### config.mk
export PLATFORM = ihp-sg13g2
export DESIGN_NAME = ripple_count_tracker
export DESIGN_NICKNAME = d
export VERILOG_FILES = /design/src/rtl/ripple_count_tracker.sv
export SDC_FILE = /design/constraint.sdc
export NUM_CORES = 1
export LEC_CHECK = 0
export ABC_CLOCK_PERIOD_IN_PS = 1900
export BUFFER_PORTS_ARGS = -buffer_cell sg13g2_buf_2
export CAP_MARGIN = 25
export CORE_ASPECT_RATIO = 1.25
export CORE_MARGIN = 18
export CORE_UTILIZATION = 50
export CTS_CLUSTER_SIZE = 7
export DETAILED_ROUTE_END_ITERATION = 7
export HOLD_SLACK_MARGIN = 0.02
export PLACE_DENSITY = 0.74
export SYNTH_ARGS = -nofsm -noshare
export SYNTH_HDL_FRONTEND = slang
export SYNTH_SLANG_ARGS = --single-unit
### constraint.sdc
create_clock -name clock -period 1.9 [get_ports clock]
set_input_delay 0.38 -clock clock [delete_from_list [all_inputs] [get_ports clock]]
set_output_delay 0.38 -clock clock [all_outputs]
set_load 0.01 [all_outputs]
### src/rtl/ripple_count_tracker.sv
`default_nettype none
// ============================================================================
// ripple_count_tracker : synchronise, de-glitch and extend a ripple count
// Revision 1.0
// ============================================================================
module ripple_count_tracker #(
  parameter int WIDTH         = 4,
  parameter int EXT_WIDTH     = 12,
  parameter int STABLE_CYCLES = 2
) (
  input  logic                 clock,
  input  logic                 clear,
  input  logic [WIDTH-1:0]     q_in,
  input  logic                 enable,
  input  logic [EXT_WIDTH-1:0] match_value,
  output logic [EXT_WIDTH-1:0] count_out,
  output logic                 count_valid,
  input  logic                 count_ready,
  output logic                 wrap_pulse,
  output logic                 match,
  output logic                 overrun,
  output logic                 error
);

  localparam logic [2:0] STAB_TGT = 3'(STABLE_CYCLES);
  localparam int         PAD      = EXT_WIDTH - WIDTH;

  typedef enum logic [0:0] {
    ST_INIT  = 1'b0,
    ST_TRACK = 1'b1
  } state_t;

  state_t               state;
  state_t               state_next;

  logic [WIDTH-1:0]     r_sync1;
  logic [WIDTH-1:0]     r_sync2;
  logic                 r_primed;
  logic [2:0]           r_stab_cnt;
  logic [WIDTH-1:0]     r_baseline;
  logic [EXT_WIDTH-1:0] r_ext_count;

  logic                 r_upd_evt;
  logic                 r_wrap_evt;
  logic                 r_match_evt;
  logic                 r_err_evt;

  logic [2:0]           w_stab_next;
  logic                 w_new_run;
  logic                 w_hit;
  logic                 w_load_base;
  logic                 w_track_acc;
  logic                 w_do_add;
  logic                 w_wrap;
  logic                 w_big;
  logic [WIDTH-1:0]     w_delta;
  logic [EXT_WIDTH-1:0] w_ext_next;

  // r_primed masks the reset value of r_sync1 so it never starts a run.
  always_ff @(posedge clock or posedge clear) begin
    if (clear) begin
      r_sync1    <= '0;
      r_sync2    <= '0;
      r_primed   <= 1'b0;
      r_stab_cnt <= 3'd0;
    end else begin
      r_sync1    <= q_in;
      r_sync2    <= r_sync1;
      r_primed   <= 1'b1;
      r_stab_cnt <= w_stab_next;
    end
  end

  // r_stab_cnt is the run length of r_sync2; r_sync1 is the value it takes next.
  always_comb begin
    w_new_run   = (r_stab_cnt == 3'd0) || (r_sync1 != r_sync2);
    w_stab_next = r_stab_cnt;
    if (!r_primed) begin
      w_stab_next = 3'd0;
    end else if (w_new_run) begin
      w_stab_next = 3'd1;
    end else if (r_stab_cnt >= STAB_TGT) begin
      w_stab_next = STAB_TGT;
    end else begin
      w_stab_next = r_stab_cnt + 3'd1;
    end
    w_hit = r_primed && (w_stab_next == STAB_TGT) &&
            (w_new_run || (r_stab_cnt < STAB_TGT));
  end

  always_comb begin
    w_delta    = r_sync1 - r_baseline;
    w_wrap     = (r_sync1 < r_baseline);
    w_big      = w_delta[WIDTH-1] && (w_delta[WIDTH-2:0] != '0);
    w_ext_next = r_ext_count + {{PAD{1'b0}}, w_delta};
    w_do_add   = w_track_acc && enable;
  end

  always_ff @(posedge clock or posedge clear) begin
    if (clear) begin
      state <= ST_INIT;
    end else begin
      state <= state_next;
    end
  end

  always_comb begin
    state_next  = state;
    w_load_base = 1'b0;
    w_track_acc = 1'b0;
    case (state)
      ST_INIT: begin
        if (w_hit) begin
          w_load_base = 1'b1;
          state_next  = ST_TRACK;
        end
      end
      ST_TRACK: begin
        if (w_hit && (r_sync1 != r_baseline)) begin
          w_track_acc = 1'b1;
        end
      end
      default: state_next = ST_INIT;
    endcase
  end

  // Acceptance stage: baseline/extended count update and event capture.
  always_ff @(posedge clock or posedge clear) begin
    if (clear) begin
      r_baseline  <= '0;
      r_ext_count <= '0;
      r_upd_evt   <= 1'b0;
      r_wrap_evt  <= 1'b0;
      r_match_evt <= 1'b0;
      r_err_evt   <= 1'b0;
    end else begin
      if (w_load_base || w_track_acc) begin
        r_baseline <= r_sync1;
      end
      if (w_do_add) begin
        r_ext_count <= w_ext_next;
      end
      r_upd_evt   <= w_do_add;
      r_wrap_evt  <= w_track_acc && w_wrap;
      r_err_evt   <= w_track_acc && w_big;
      r_match_evt <= w_do_add && (r_ext_count < match_value) &&
                     (w_ext_next >= match_value);
    end
  end

  // Output stage: snapshot register with valid/ready handshake.
  always_ff @(posedge clock or posedge clear) begin
    if (clear) begin
      count_out   <= '0;
      count_valid <= 1'b0;
      wrap_pulse  <= 1'b0;
      match       <= 1'b0;
      overrun     <= 1'b0;
      error       <= 1'b0;
    end else begin
      wrap_pulse <= r_wrap_evt;
      match      <= r_match_evt;
      if (r_err_evt) begin
        error <= 1'b1;
      end
      if (r_upd_evt) begin
        count_out   <= r_ext_count;
        count_valid <= 1'b1;
        if (count_valid && !count_ready) begin
          overrun <= 1'b1;
        end
      end else if (count_valid && count_ready) begin
        count_valid <= 1'b0;
      end
    end
  end

endmodule
`default_nettype wire

After elaboration in Yosys (flattened, before gate mapping)
Cells that the tools add are included. W data, S select, Z words.

Add/sub/neg operators: 3. Order comparisons: 5. Eq/ne operators: 3. Mux-type cells: 10. Reduce and logical (&&, ||, !) cells: 19.

Operators with widths (number): $add A12 B4 Y12 (1); $ge A12 B12 Y1 (1); $lt A12 B12 Y1 (1); $logic_and A1 B1 Y1 (11); $mux W3 (3); $ne A4 B4 Y1 (2); $mux W1 (7); $lt A4 B4 Y1 (1); $sub A4 B4 Y4 (1); $add A3 B1 Y3 const B (1); $eq A3 B2 Y1 const B (1); $ge A3 B2 Y1 const B (1); $logic_not A3 Y1 (1); $logic_or A1 B1 Y1 (3); $lt A3 B2 Y1 const B (1); $reduce_bool A3 Y1 (1); $reduce_and A2 Y1 (1); $reduce_bool A2 Y1 (1); $logic_not A1 Y1 (1).

Register bits: 50. Input bits: 20. Output and inout port bits: 17. Word-level logic and storage cells: 57.

Longest topological paths before layout
Gate-level depths: netlist of run 1.

Depth in word-level cells: 13. Mapped depth: 14. Depth with buffers taken out: 12.

Least setup slack after synthesis of run 1
OpenSTA, ideal clock, no wires.

Path kind: register to register. Start point: register r_sync1[1]. End point: register r_match_evt. Library setup time: 0.117 ns. Arrival: 1.769 ns. Required time: 1.783 ns. Path slack: 0.014 ns. Cell stages (with the launch flop): 14. Path buffers: 1. Clock period less this slack: 1.886 ns. Path through: dfrbpq_1 buf_8 xnor2_1 a21oi_2 nor4_2 a21o_2 nand3_1 and3_2 mux2_1 nor3_2 a21o_1 a22oi_1 a221oi_1 a21o_1.

Longest elaborated chain between the ends: 13. Elaborated cells between the ends (all ways): 18. Those cells by class: 2 x add/sub; 1 x order compare; 3 x eq/ne; 4 x mux; 8 x reduce/logical.

RTL lines: from (decl) (RTL line 36) `logic [WIDTH-1:0] r_sync1;`; from (signal assigned) (RTL line 67) `r_sync1 <= q_in;`; parallel branches: the longest is 12 deep, another holds $add A12 B4 Y12; $logic_and A1 B1 Y1 * (RTL line 146) `r_match_evt <= w_do_add && (r_ext_count < match_value) &&`; to (signal assigned) (RTL line 146); to (decl) (RTL line 45) `logic r_match_evt;`.

Every way passes the cells marked *. A chain may end at the register's enable or synchronous reset.

Worst setup path after layout of run 1
Start point: register r_baseline[1]. End point: register r_match_evt.

Longest elaborated chain between the ends: 7. Elaborated cells between the ends (all ways): 10. Those cells by class: 2 x add/sub; 1 x order compare; 1 x eq/ne; 2 x mux; 4 x reduce/logical.

RTL lines: from (decl) (RTL line 40) `logic [WIDTH-1:0] r_baseline;`; from (signal assigned) (RTL line 138) `r_baseline <= r_sync1;`; parallel branches: the longest is 6 deep, another holds $add A12 B4 Y12; $logic_and A1 B1 Y1 * (RTL line 146).

Marked as above.

==> results of run 1 <==
## critical path: stages (launching register included)
cell and delay, ps:
dfrbpq_2 220, buf_1 90, xnor2_1 140, a21oi_2 100
nor4_2 210, a21o_2 190, nand4_1 120, buf_2 120
nand3_1 70, nand2_1 70, a22oi_1 100, a21oi_1 100
a21o_1 120, a221oi_1 150, a21o_1 130
## what timing repair did
action,4_1_cts,5_1_grt
pin swaps,23,14
setup endpoints to repair,1,8
gates resized for setup,18,11
setup buffers,29,10
## cell usage after synthesis (5+ instances only)
| cell type | number | share of area (%) |
|---|---|---|
| dfrbpq_1 | 49 | 46 |
| nand2_1 | 26 | 3.6 |
| nor2_1 | 21 | 2.9 |
| o21ai_1 | 21 | 3.7 |
| xnor2_1 | 18 | 5.0 |
| mux2_1 | 17 | 6.0 |
| a21oi_1 | 16 | 2.8 |
| inv_1 | 15 | 1.6 |
| nand2b_1 | 14 | 2.5 |
| nor2b_1 | 14 | 2.5 |
| a21o_1 | 12 | 2.9 |
| nand3_1 | 10 | 1.8 |
| nor3_1 | 10 | 1.8 |
| and2_1 | 9 | 1.6 |
| and3_1 | 9 | 2.2 |
| nand4_1 | 8 | 1.7 |
| buf_1 | 6 | 0.84 |
| xor2_1 | 6 | 1.7 |
| a221oi_1 | 5 | 1.4 |
## worst max-delay path by stage
stage / cells after the start / endpoint / slack (ps)
after global placement: 13 / r_match_evt / -30
final: 14 / r_match_evt / -130
after detailed placement: 13 / r_match_evt / -70
after global routing: 14 / r_match_evt / -290
after floorplan: 13 / r_match_evt / 10
after CTS: 13 / r_match_evt / -20
## sequential cells by signal (all words and copies together) (netlist names), 2 cells and up
| signal | count |
|---|---|
| r_sync2 | 4 |
| r_baseline | 4 |
| r_ext_count | 12 |
| count_out | 12 |
| r_stab_cnt | 2 |
| r_sync1 | 4 |
## cell families after synthesis
kind of cell,after synthesis
simple gates,139
compound gates,61
flops,49
xor+xnor,24
buf+inv,23
mux,18
other cells,1
## cell type report
class / instances / area, um2 / share of cell area (%)
timing repair buffer: 128 / 1060 / 16.6
clock inverter: 7 / 38.1 / 0.594
multi-input combinational: 242 / 2690 / 41.9
sequential: 49 / 2410 / 37.5
clock buffer: 9 / 131 / 2.04
tie: 1 / 7.26 / 0.113
inverter: 15 / 83.5 / 1.30
## power by group through the flow
| stage | Clock (mW) | Combinational, mW | Sequential (mW) |
|---|---|---|---|
| 2_1_floorplan | 0 | 0.438 | 1.55 |
| 3_3_place_gp | 0 | 0.633 | 1.55 |
| 3_5_place_dp | 0 | 0.649 | 1.56 |
| 4_1_cts | 0.419 | 0.763 | 1.54 |
| 5_1_grt | 0.458 | 0.910 | 1.55 |
| 6_report | 0.407 | 0.837 | 1.54 |
## metrics by stage
stage	worst slack (ps)	setup TNS, ps	power [mW]	area, um2
3_5_place_dp	-69.7	-69.7	2.20	5840
4_1_cts	-19.4	-19.4	2.72	6310
2_1_floorplan	14.0	0	1.99	5180
5_1_grt	-292	-506	2.91	6420
3_3_place_gp	-29.9	-29.9	2.19	5840
6_report	-130	-214	2.78	6420
## placed cells by master, fill, tap and decap left out, types with 2 or more instances in the layout
| cell | netlist | final |
|---|---|---|
| or4_1 | 2 | 2 |
| nand2_1 | 26 | 23 |
| and2_1 | 9 | 9 |
| a21o_1 | 12 | 12 |
| nor4_2 | 1 | 2 |
| dfrbpq_1 | 49 | 46 |
| nor2b_1 | 14 | 12 |
| buf_1 | 6 | 78 |
| nand2b_1 | 14 | 14 |
| inv_1 | 15 | 21 |
| a21oi_1 | 16 | 11 |
| nor3_1 | 10 | 8 |
| nor2_1 | 21 | 20 |
| xnor2_1 | 18 | 18 |
| nor4_1 | 3 | 2 |
| nor3_2 | 1 | 3 |
| a21oi_2 | 2 | 7 |
| xor2_1 | 6 | 6 |
| nand2_2 | 0 | 3 |
| nand4_1 | 8 | 8 |
| nor2b_2 | 0 | 2 |
| and3_1 | 9 | 9 |
| a221oi_1 | 5 | 5 |
| mux2_1 | 17 | 17 |
| or2_1 | 3 | 3 |
| dfrbpq_2 | 0 | 3 |
| a22oi_1 | 4 | 4 |
| o21ai_1 | 21 | 21 |
| nand3_1 | 10 | 10 |
| buf_8 | 1 | 3 |
| nand3b_1 | 4 | 4 |
| buf_2 | 1 | 47 |
| buf_4 | 0 | 9 |
## per-layer routing
layer,vias up,share of wire (%)
Metal5,-,0
Metal4,0,9.5
Metal3,103,35
Metal2,1138,55
Metal1,1401,-
==> impl_results.md, run 1 <==
- Outcome: finished with violations
- Failing checks: setup timing
- I/O pins: 37
- Initial Util: between 50% and 60%
- Reg2Reg Depth: 14
- Largest net degree at the start of global routing: 9
- Fillers: just under 500
- Vias in the first global route: roughly 2500
- Post-CTS Hold Fix Bufs: 0
- Compound-cell area share of the yosys netlist: around an eighth
- Cts bufs inserted: 9
- GRT Max-Usage Layer: Metal2
- H-Tree Level Count: 3
- Multiplexer share of the synthesized area: under 10%
- Switching pwr: slightly below 0.7 mW
- Cell count after placement: 399
- Part of the Yosys area used for sequential elements: between 40% and 50%
- VDD IR-drop max: approximately 0.0046 V
- Min-delay src: r_wrap_evt
- Row Count: 29
- Routed Wire Length: approximately 10 mm
- Overflow after GRT: 0
- Clock Latency Late Sink: between 200 and 250 ps
- Vias per cell: about 6
- Width of the die: around 130 um
- Power share of the clock group: around 15%
- Worst flop-to-flop path startpoint: r_baseline[1]
- Internal: ~2.1 mW
- Drc violations: 0
- WL Metal2: roughly 5.5 mm
- Critical path startpoint: r_baseline[1]
- CTS Buffer Depth: 2
- Tap cells: 0
- Wire length on Metal3: approximately 3.5 mm
- Syn Std Cell Area: ~5200 um2
- Antenna violations before repair: 0
- Combinational family with the most area after synthesis: simple AND/OR/NAND/NOR gates
- Clock root cell: buf_4
- First-pass GRT wire length: around 16 mm
- Yosys warns: 1
- Max cap viols: 0
- RR Endpoint: r_match_evt
- Worst Skew: around 9.6 ps
- Final setup vio count: 2
- All-Layer GR Usage: 7.40%
- Setup ws final: -130 ps
- Simple-gate share of the synthesized area: around 25%
- Die area: 19000 um2
- Worst Hold Path Cells: 0
- Crit path capture type: flip-flop
- First-pass iteration count of the detailed router: 4
- Port bufs: 36
- Max Freq: just under 500 MHz
- Worst relative slew slack: roughly nine tenths
- Via Count: around 2600
- R2R setup slack: -130 ps
- CTS tree: done
- Synthesized netlist cell count: around 320
- Avg Cell Area, Syn: about 16 um2
- Leakage: approximately 260 nW
- Antenna viol nets, final: 0
- Final core occ: between 60 and 70%
- Hold Worst Slack: approximately 200 ps
- Min-Delay Path Class: reg2reg
- Core area: 9940 um2
- Critical path arrival: around 2200 ps
- Final RePlAce weighted congestion: between 0.4 and 0.5
- Net Sw Frac: roughly a quarter
- RSZ-0062 raised after global routing: true
- Grt Metal4 use: 1.08%
- Max Slew Vio Count: 0
- Metal2 Track Usage GR: a little over a fifth
- Worst-margin pin slew: around 250 ps
- Setup crit start kind: flip-flop
- Wire length per cell: between 20 and 25 um
- Crit Path Category: reg2reg
- DR WL Metal4: 948 um
- Pwr dens: around 430 nW/um2
- Hold worst-path end: wrap_pulse
- Die Span Y: between 100 and 150 um
- Syn Nets: ~340
- Logic pwr share: 30.1%
- Clock transition at path regs: approximately 50 ps
- DP HPWL: 7.43 mm
- Post-synthesis xor/xnor area fraction: ~6.7%
- Sink Count: approximately 50
- Main synth FF type: dfrbpq_1
- Area Growth Syn to Fin: 23.9%
- Register share of total power: a little under three fifths
- # diodes: 0
- DRC marker count from the first detailed-route iteration: 149
- Min cycle time layout: 2030 ps
- Max-fanout violation count: 0
- Count of state elements after synthesis: slightly below 50
- Proportion of layout cells with a drive suffix above 1: between 10% and 20%
- Final net count: ~470
- Synth cell types: 36
- Period utilisation layout: 107%
- Finished Layout Cells: 451
- WP data required: around 2000 ps
- Metal3 Usage GRT: a little under a tenth
- Crit path max fanout: 5
- Fin. Hold Viols: 0
Power figures use the tool's default switching activity.
==> inputs of run 2 (changes only) <==
Settings changed: CORE_ASPECT_RATIO 1.25 to not set.
==> run 2 against run 1 <==
Cell area shrank 2.0%; non-clock buffer count fell by 8; the run still ends with setup timing unresolved; largest cell class unchanged; total power decreased by 3.8%; combinational power shrank 13%; global-route usage down 0.15 points.
==> impl_results.md, run 2 (synthesized netlist as in run 1, its figures left out) <==
- DP Area: 6000 um2 (was 5840 um2)
- First-pass iteration count of the detailed router: 4 (unchanged)
- Port bufs: 36 (unchanged)
- Post-CTS Hold Fix Bufs: 0 (unchanged)
- Row Count: 26 (was 29)
- Most common cell after layout, fill and taps aside: buf_1 (unchanged)
- Max cap viols: 0 (unchanged)
- WP data required: 2030 ps (was 2020 ps)
- Clock Latency Late Sink: 240 ps (was 230 ps)
- Max-fanout violation count: 0 (unchanged)
- Final net count: 458 (was 466)
- Antenna violations before repair: 0 (unchanged)
- Fin area: 6290 um2 (was 6420 um2)
- Worst Skew: 9.54 ps (was 9.61 ps)
- RR Endpoint: r_match_evt (unchanged)
- Crit path max fanout: 6 (was 5)
- CTS Buffer Depth: 2 (unchanged)
- Setup ws final: -82.3 ps (was -130 ps)
- Drc violations: 0 (unchanged)
- Critical path startpoint: r_sync1[0] (was r_baseline[1])
- H-Tree Level Count: 3 (unchanged)
- Max Slew Vio Count: 0 (unchanged)
- RSZ-0062 raised after global routing: true (unchanged)
- Routed Wire Length: 9.95 mm (was 9.99 mm)
- Setup tns final: -82.3 ps (was -214 ps)
- Clock transition at path regs: 60 ps (was 50 ps)
- Reg2Reg Depth: 13 (was 14)
- Setup crit start kind: flip-flop (unchanged)
- All-Layer GR Usage: 7.25% (was 7.40%)
- Initial Util: 52.0% (was 52.1%)
- Overflow after GRT: 0 (unchanged)
- Proportion of layout cells with a drive suffix above 1: 16.0% (was 18.8%)
- Hold Worst Slack: 197 ps (was 198 ps)
- Leakage: 255 nW (was 261 nW)
- Commonest cells after routing, fill and taps aside: buf_1, dfrbpq_1, buf_2 (was buf_1, buf_2, dfrbpq_1)
- End of the critical path: r_match_evt (unchanged)
- Period utilisation layout: 104% (was 107%)
- Crit Path Category: reg2reg (unchanged)
- CP peak stage delay: 230 ps (was 220 ps)
- Fin. Hold Viols: 0 (unchanged)
- Worst flop-to-flop path startpoint: r_sync1[0] (was r_baseline[1])
- Width of the die: 138 um (was 127 um)
- Area Growth Syn to Fin: 21.4% (was 23.9%)
- Final RePlAce weighted congestion: 0.468 (was 0.460)
- Vias per cell: 5.82 (was 5.86)
- # diodes: 0 (unchanged)
- DP HPWL: 7.78 mm (was 7.43 mm)
- Outcome: finished with violations (unchanged)
- Tap cells: 0 (unchanged)
- Failing checks: setup timing (unchanged)
- Worst relative slew slack: 89.8% (was 89.9%)
- Worst-margin pin slew: 255 ps (was 253 ps)
- Wire length on Metal3: 4.09 mm (was 3.50 mm)
- Setup WS pre-CTS: -137 ps (was -69.7 ps)
- CP cell instances: nand2b_1 > nor3_1 > nor4_2 > or2_2 > a221oi_1 > buf_2 > nand2_2 > and3_1 > o21ai_1 > nand2_1 > a21o_1 > a221oi_1 > a21o_1 (was buf_1 > xnor2_1 > a21oi_2 > nor4_2 > a21o_2 > nand4_1 > buf_2 > nand3_1 > nand2_1 > a22oi_1 > a21oi_1 > a21o_1 > a221oi_1 > a21o_1)
- R2R setup slack: -80 ps (was -130 ps)
- VDD IR-drop max: 0.00543 V (was 0.00460 V)
- Core area: 9950 um2 (was 9940 um2)
- I/O pins: 37 (unchanged)
- Biggest regs: count_out x12, r_ext_count x12 (unchanged)
- Die area: 19000 um2 (about the same)
- Critical path's slowest cell: dfrbpq_1 (was dfrbpq_2)
- Final setup vio count: 1 (was 2)
- Min cycle time layout: 1980 ps (was 2030 ps)
- CTS tree: done (unchanged)
- Wire length per cell: 22.5 um (was 22.1 um)
- First-pass GRT wire length: 15.8 mm (was 15.7 mm)
- Cts bufs inserted: 9 (unchanged)
- Antenna viol nets, final: 0 (unchanged)
- Clock root cell: buf_4 (unchanged)
- Pwr dens: 426 nW/um2 (was 434 nW/um2)
- Die Span Y: 138 um (was 150 um)
- Crit path capture type: flip-flop (unchanged)
- DR WL Metal4: 372 um (was 948 um)
- Vias in the first global route: 2597 (was 2526)
- DRC marker count from the first detailed-route iteration: 230 (was 149)
- Via Count: 2579 (was 2642)
- Sink Count: 49 (unchanged)
- Min-Delay Path Class: reg2reg (unchanged)
- WL Metal2: 5.49 mm (was 5.54 mm)
- Fillers: 547 (was 483)
- Max Freq: 504 MHz (was 493 MHz)
- Critical path arrival: 2110 ps (was 2150 ps)
- Largest net degree at the start of global routing: 9 (unchanged)
run 2: critical path, delay by kind of cell (launching register included):
kind                   cells  cell delay, ps
AOI/OAI and AO/OA          5             640
and+or+nand+nor            7             850
DFF                        1             230
buffers and inverters      1             140
run 2: worst min path at each step:
stage | startpoint | end | cells past startpoint
finish | r_wrap_evt | wrap_pulse | 0
global route | q_in[0] | r_sync1[0] | 1
CTS | r_wrap_evt | wrap_pulse | 0
detailed placement | r_match_evt | match | 0
global placement | r_wrap_evt | wrap_pulse | 0
floorplan | r_match_evt | match | 0
run 2: power by group:
part | total, mW | internal [mW] | switching (mW)
Sequential | 1.53 | 1.49 | 0.0437
Clock | 0.417 | 0.186 | 0.231
Combinational | 0.728 | 0.353 | 0.374
Total | 2.68 | 2.03 | 0.649
run 2: through the flow:
stage                     instances  util (%)  power [mW]
after detailed placement        420      60.3        2.23
final                           443      63.1        2.68
after global placement          420      60.3        2.21
after floorplan                 315         -        1.99
after CTS                       440      62.7        2.67
after global routing            443      63.1        2.81
run 2: timing repair:
action                                  CTS  global route
pin swaps                                12            10
gates resized for setup                  11             4
setup buffers                             4             3
endpoints found under the setup margin    1             3
run 2: area by class of cell:
cell class / instances / area (um2) / area share (%)
multi-input cells: 242 / 2670 / 42.5
flip-flops and latches: 49 / 2400 / 38.3
repair buffers: 120 / 949 / 15.1
clock buffers: 9 / 131 / 2.08
inverters: 15 / 83.5 / 1.33
clock inverters: 7 / 38.1 / 0.606
tie cells: 1 / 7.26 / 0.115
run 2: per-layer routing:
layer   global-route usage [%]  share of wire [%]  up-vias
Metal4                       0                3.7        0
Metal1                       -                  -     1389
Metal5                       0                  0        -
Metal2                    19.9                 55     1128
Metal3                    10.4                 41       62
==> inputs of run 3 (changes only) <==
Settings changed: ABC_CLOCK_PERIOD_IN_PS 1900 to 1700, CORE_UTILIZATION 50 to 30, PLACE_DENSITY 0.74 to not set.
Clock period 1.9 ns to 1.7 ns, I/O delays scaled along.
==> run 3 against run 2 <==
Via count grew 2.9%; flip-flop and latch count unchanged; utilization is 25 points lower; worst setup slack lost 260 ps; clock power up 9.8%; combinational power increased by 17%; routed wire length rose by 0.85%; global-route usage decreased by 2.3 points; cell count rose by 4.5%; maximum frequency down 3.1%; clock-buffer cell count did not move; the flow still finishes with violations (setup timing); largest cell class unchanged.
==> impl_results.md, run 3 (synthesized netlist as in run 1, its figures left out) <==
- Cts bufs inserted: 9 (unchanged)
- Sink Count: 49 (unchanged)
- Max-fanout violation count: 0 (unchanged)
- Most common cell after layout, fill and taps aside: buf_1 (unchanged)
- Via Count: 2654 (was 2579)
- WP data required: 1810 ps (was 2030 ps)
- VDD IR-drop max: 0.00300 V (was 0.00543 V)
- I/O pins: 37 (unchanged)
- # diodes: 0 (unchanged)
- Final setup vio count: 1 (unchanged)
- CTS Buffer Depth: 2 (unchanged)
- DP HPWL: 7.88 mm (was 7.78 mm)
- Clock transition at path regs: 50 ps (was 60 ps)
- CP peak stage delay: 230 ps (about the same)
- Setup crit start kind: flip-flop (unchanged)
- Finished Layout Cells: 463 (was 443)
- Min cycle time layout: 2050 ps (was 1980 ps)
- CP delay by family, top: compound AO/OA/AOI/OAI gates (was simple AND/OR/NAND/NOR gates)
- RSZ-0062 raised after global routing: true (unchanged)
- Min-Delay Path Class: in2reg (was reg2reg)
- Leakage: 674 nW (was 255 nW)
- First-pass GRT wire length: 16.2 mm (was 15.8 mm)
- Fillers: 1087 (was 547)
- DP Area: 6090 um2 (was 6000 um2)
- Setup ws final: -345 ps (was -82.3 ps)
- Post-CTS Hold Fix Bufs: 0 (unchanged)
- Crit path capture type: flip-flop (unchanged)
- Die Span Y: 167 um (was 138 um)
- Row Count: 34 (was 26)
- Max cap viols: 0 (unchanged)
- Pwr dens: 466 nW/um2 (was 426 nW/um2)
- Biggest regs: count_out x12, r_ext_count x12 (unchanged)
- H-Tree Level Count: 3 (unchanged)
- Vias in the first global route: 2733 (was 2597)
- Largest net degree at the start of global routing: 9 (unchanged)
- Wire length per cell: 21.7 um (was 22.5 um)
- Crit Path Category: reg2reg (unchanged)
- Worst-margin pin slew: 214 ps (was 255 ps)
- Vias per cell: 5.73 (was 5.82)
- Cell count after placement: 433 (was 420)
- Final net count: 478 (was 458)
- Overflow after GRT: 0 (unchanged)
- First-pass iteration count of the detailed router: 4 (unchanged)
- Tap cells: 0 (unchanged)
- Fin. Hold Viols: 0 (unchanged)
- Drc violations: 0 (unchanged)
- Crit path max fanout: 7 (was 6)
- DRC marker count from the first detailed-route iteration: 110 (was 230)
- Clock Latency Late Sink: 230 ps (was 240 ps)
- Initial Util: 30.7% (was 52.0%)
- CTS tree: done (unchanged)
- Period utilisation layout: 120% (was 104%)
- All-Layer GR Usage: 4.94% (was 7.25%)
- Worst Skew: 6.85 ps (was 9.54 ps)
- Port bufs: 36 (unchanged)
- CP cell instances: xnor2_1 > a21oi_2 > nor4_2 > buf_2 > and3_2 > nor3_2 > o21ai_1 > nand2_1 > a22oi_1 > a21o_1 > a22oi_1 > a221oi_1 > a21o_1 (was nand2b_1 > nor3_1 > nor4_2 > or2_2 > a221oi_1 > buf_2 > nand2_2 > and3_1 > o21ai_1 > nand2_1 > a21o_1 > a221oi_1 > a21o_1)
- Final RePlAce weighted congestion: 0.474 (was 0.468)
- Proportion of layout cells with a drive suffix above 1: 18.8% (was 16.0%)
- Outcome: finished with violations (unchanged)
- Die area: 28000 um2 (was 19000 um2)
- Hold Worst Slack: 191 ps (was 197 ps)
- Critical path's slowest cell: dfrbpq_2 (was dfrbpq_1)
- Bufs and invs on worst path: 1 (unchanged)
- Commonest cells after routing, fill and taps aside: buf_1, buf_2, dfrbpq_1 (was buf_1, dfrbpq_1, buf_2)
- Width of the die: 167 um (was 138 um)
- Failing checks: setup timing (unchanged)
- Critical path arrival: 2160 ps (was 2110 ps)
- Core area: 16800 um2 (was 9950 um2)
- Area Growth Syn to Fin: 25.4% (was 21.4%)
- Overall power: 3.03 mW (was 2.68 mW)
- Setup tns final: -345 ps (was -82.3 ps)
- Fin area: 6490 um2 (was 6290 um2)
- Worst relative slew slack: 91.5% (was 89.8%)
- Clock root cell: buf_4 (unchanged)
- Antenna viol nets, final: 0 (unchanged)
- Antenna violations before repair: 0 (unchanged)
- Max Slew Vio Count: 0 (unchanged)
- Max Freq: 489 MHz (was 504 MHz)
- Routed Wire Length: 10.0 mm (was 9.95 mm)
-- run 3: changes by cell type in the layout (fill, tap and decap cells not counted) --
cell and delta:
buf_8 +2, nor3_2 +2, nor4_2 -1, nor2_1 -2
nor4_1 +1, buf_2 +6, nor3_1 -2, and3_1 -1
dfrbpq_2 +4, and3_2 +1, nor2_2 +2, dfrbpq_1 -4
buf_1 +12
-- run 3: metrics by stage --
| stage | worst slack (ps) | utilization (%) |
|---|---|---|
| 4_1_cts | -285 | 37.6 |
| 5_1_grt | -499 | 38.5 |
| 6_report | -345 | 38.5 |
| 2_1_floorplan | -186 | - |
| 3_5_place_dp | -326 | 36.2 |
| 3_3_place_gp | -269 | 36.2 |
-- run 3: area by class of cell --
type	count	area (um2)	share of cell area (%)
clock buffers	9	131	2.01
clock inverters	7	38.1	0.587
inverters	15	83.5	1.29
multi-input cells	242	2680	41.3
flip-flops and latches	49	2410	37.1
tie cells	1	7.26	0.112
repair buffers	140	1140	17.5
-- run 3: power breakdown --
group / total (mW) / switching, mW / internal, mW
logic: 0.853 / 0.431 / 0.422
clock network: 0.458 / 0.250 / 0.207
registers: 1.72 / 0.0497 / 1.67
total: 3.03 / 0.732 / 2.30
-- run 3: worst paths after layout --
path / depth (start not counted) / start / slack [ps] / end
max: 13 / r_sync1[1] / -350 / r_match_evt
min: 1 / q_in[2] / 190 / r_sync1[2]
max reg2reg: 13 / r_sync1[1] / -350 / r_match_evt
min reg2reg: 0 / r_wrap_evt / 200 / wrap_pulse
max in group asynchronous: 4 / clear / 850 / r_sync1[3]
min in group asynchronous: 2 / clear / 460 / r_ext_count[9]
-- run 3: repair_timing --
item | 4_1_cts | 5_1_grt
hold endpoints to repair | 0 | 0
setup endpoints to repair | 7 | 14
gates resized for setup | 11 | 22
gates cloned | 0 | 0
pin swaps | 16 | 26
setup buffers | 4 | 12
-- run 3: metal layers --
metal	global-route usage (%)	wire, um
Metal2	12.3	5200
Metal4	0	268
Metal5	0	0
Metal3	7.95	4570
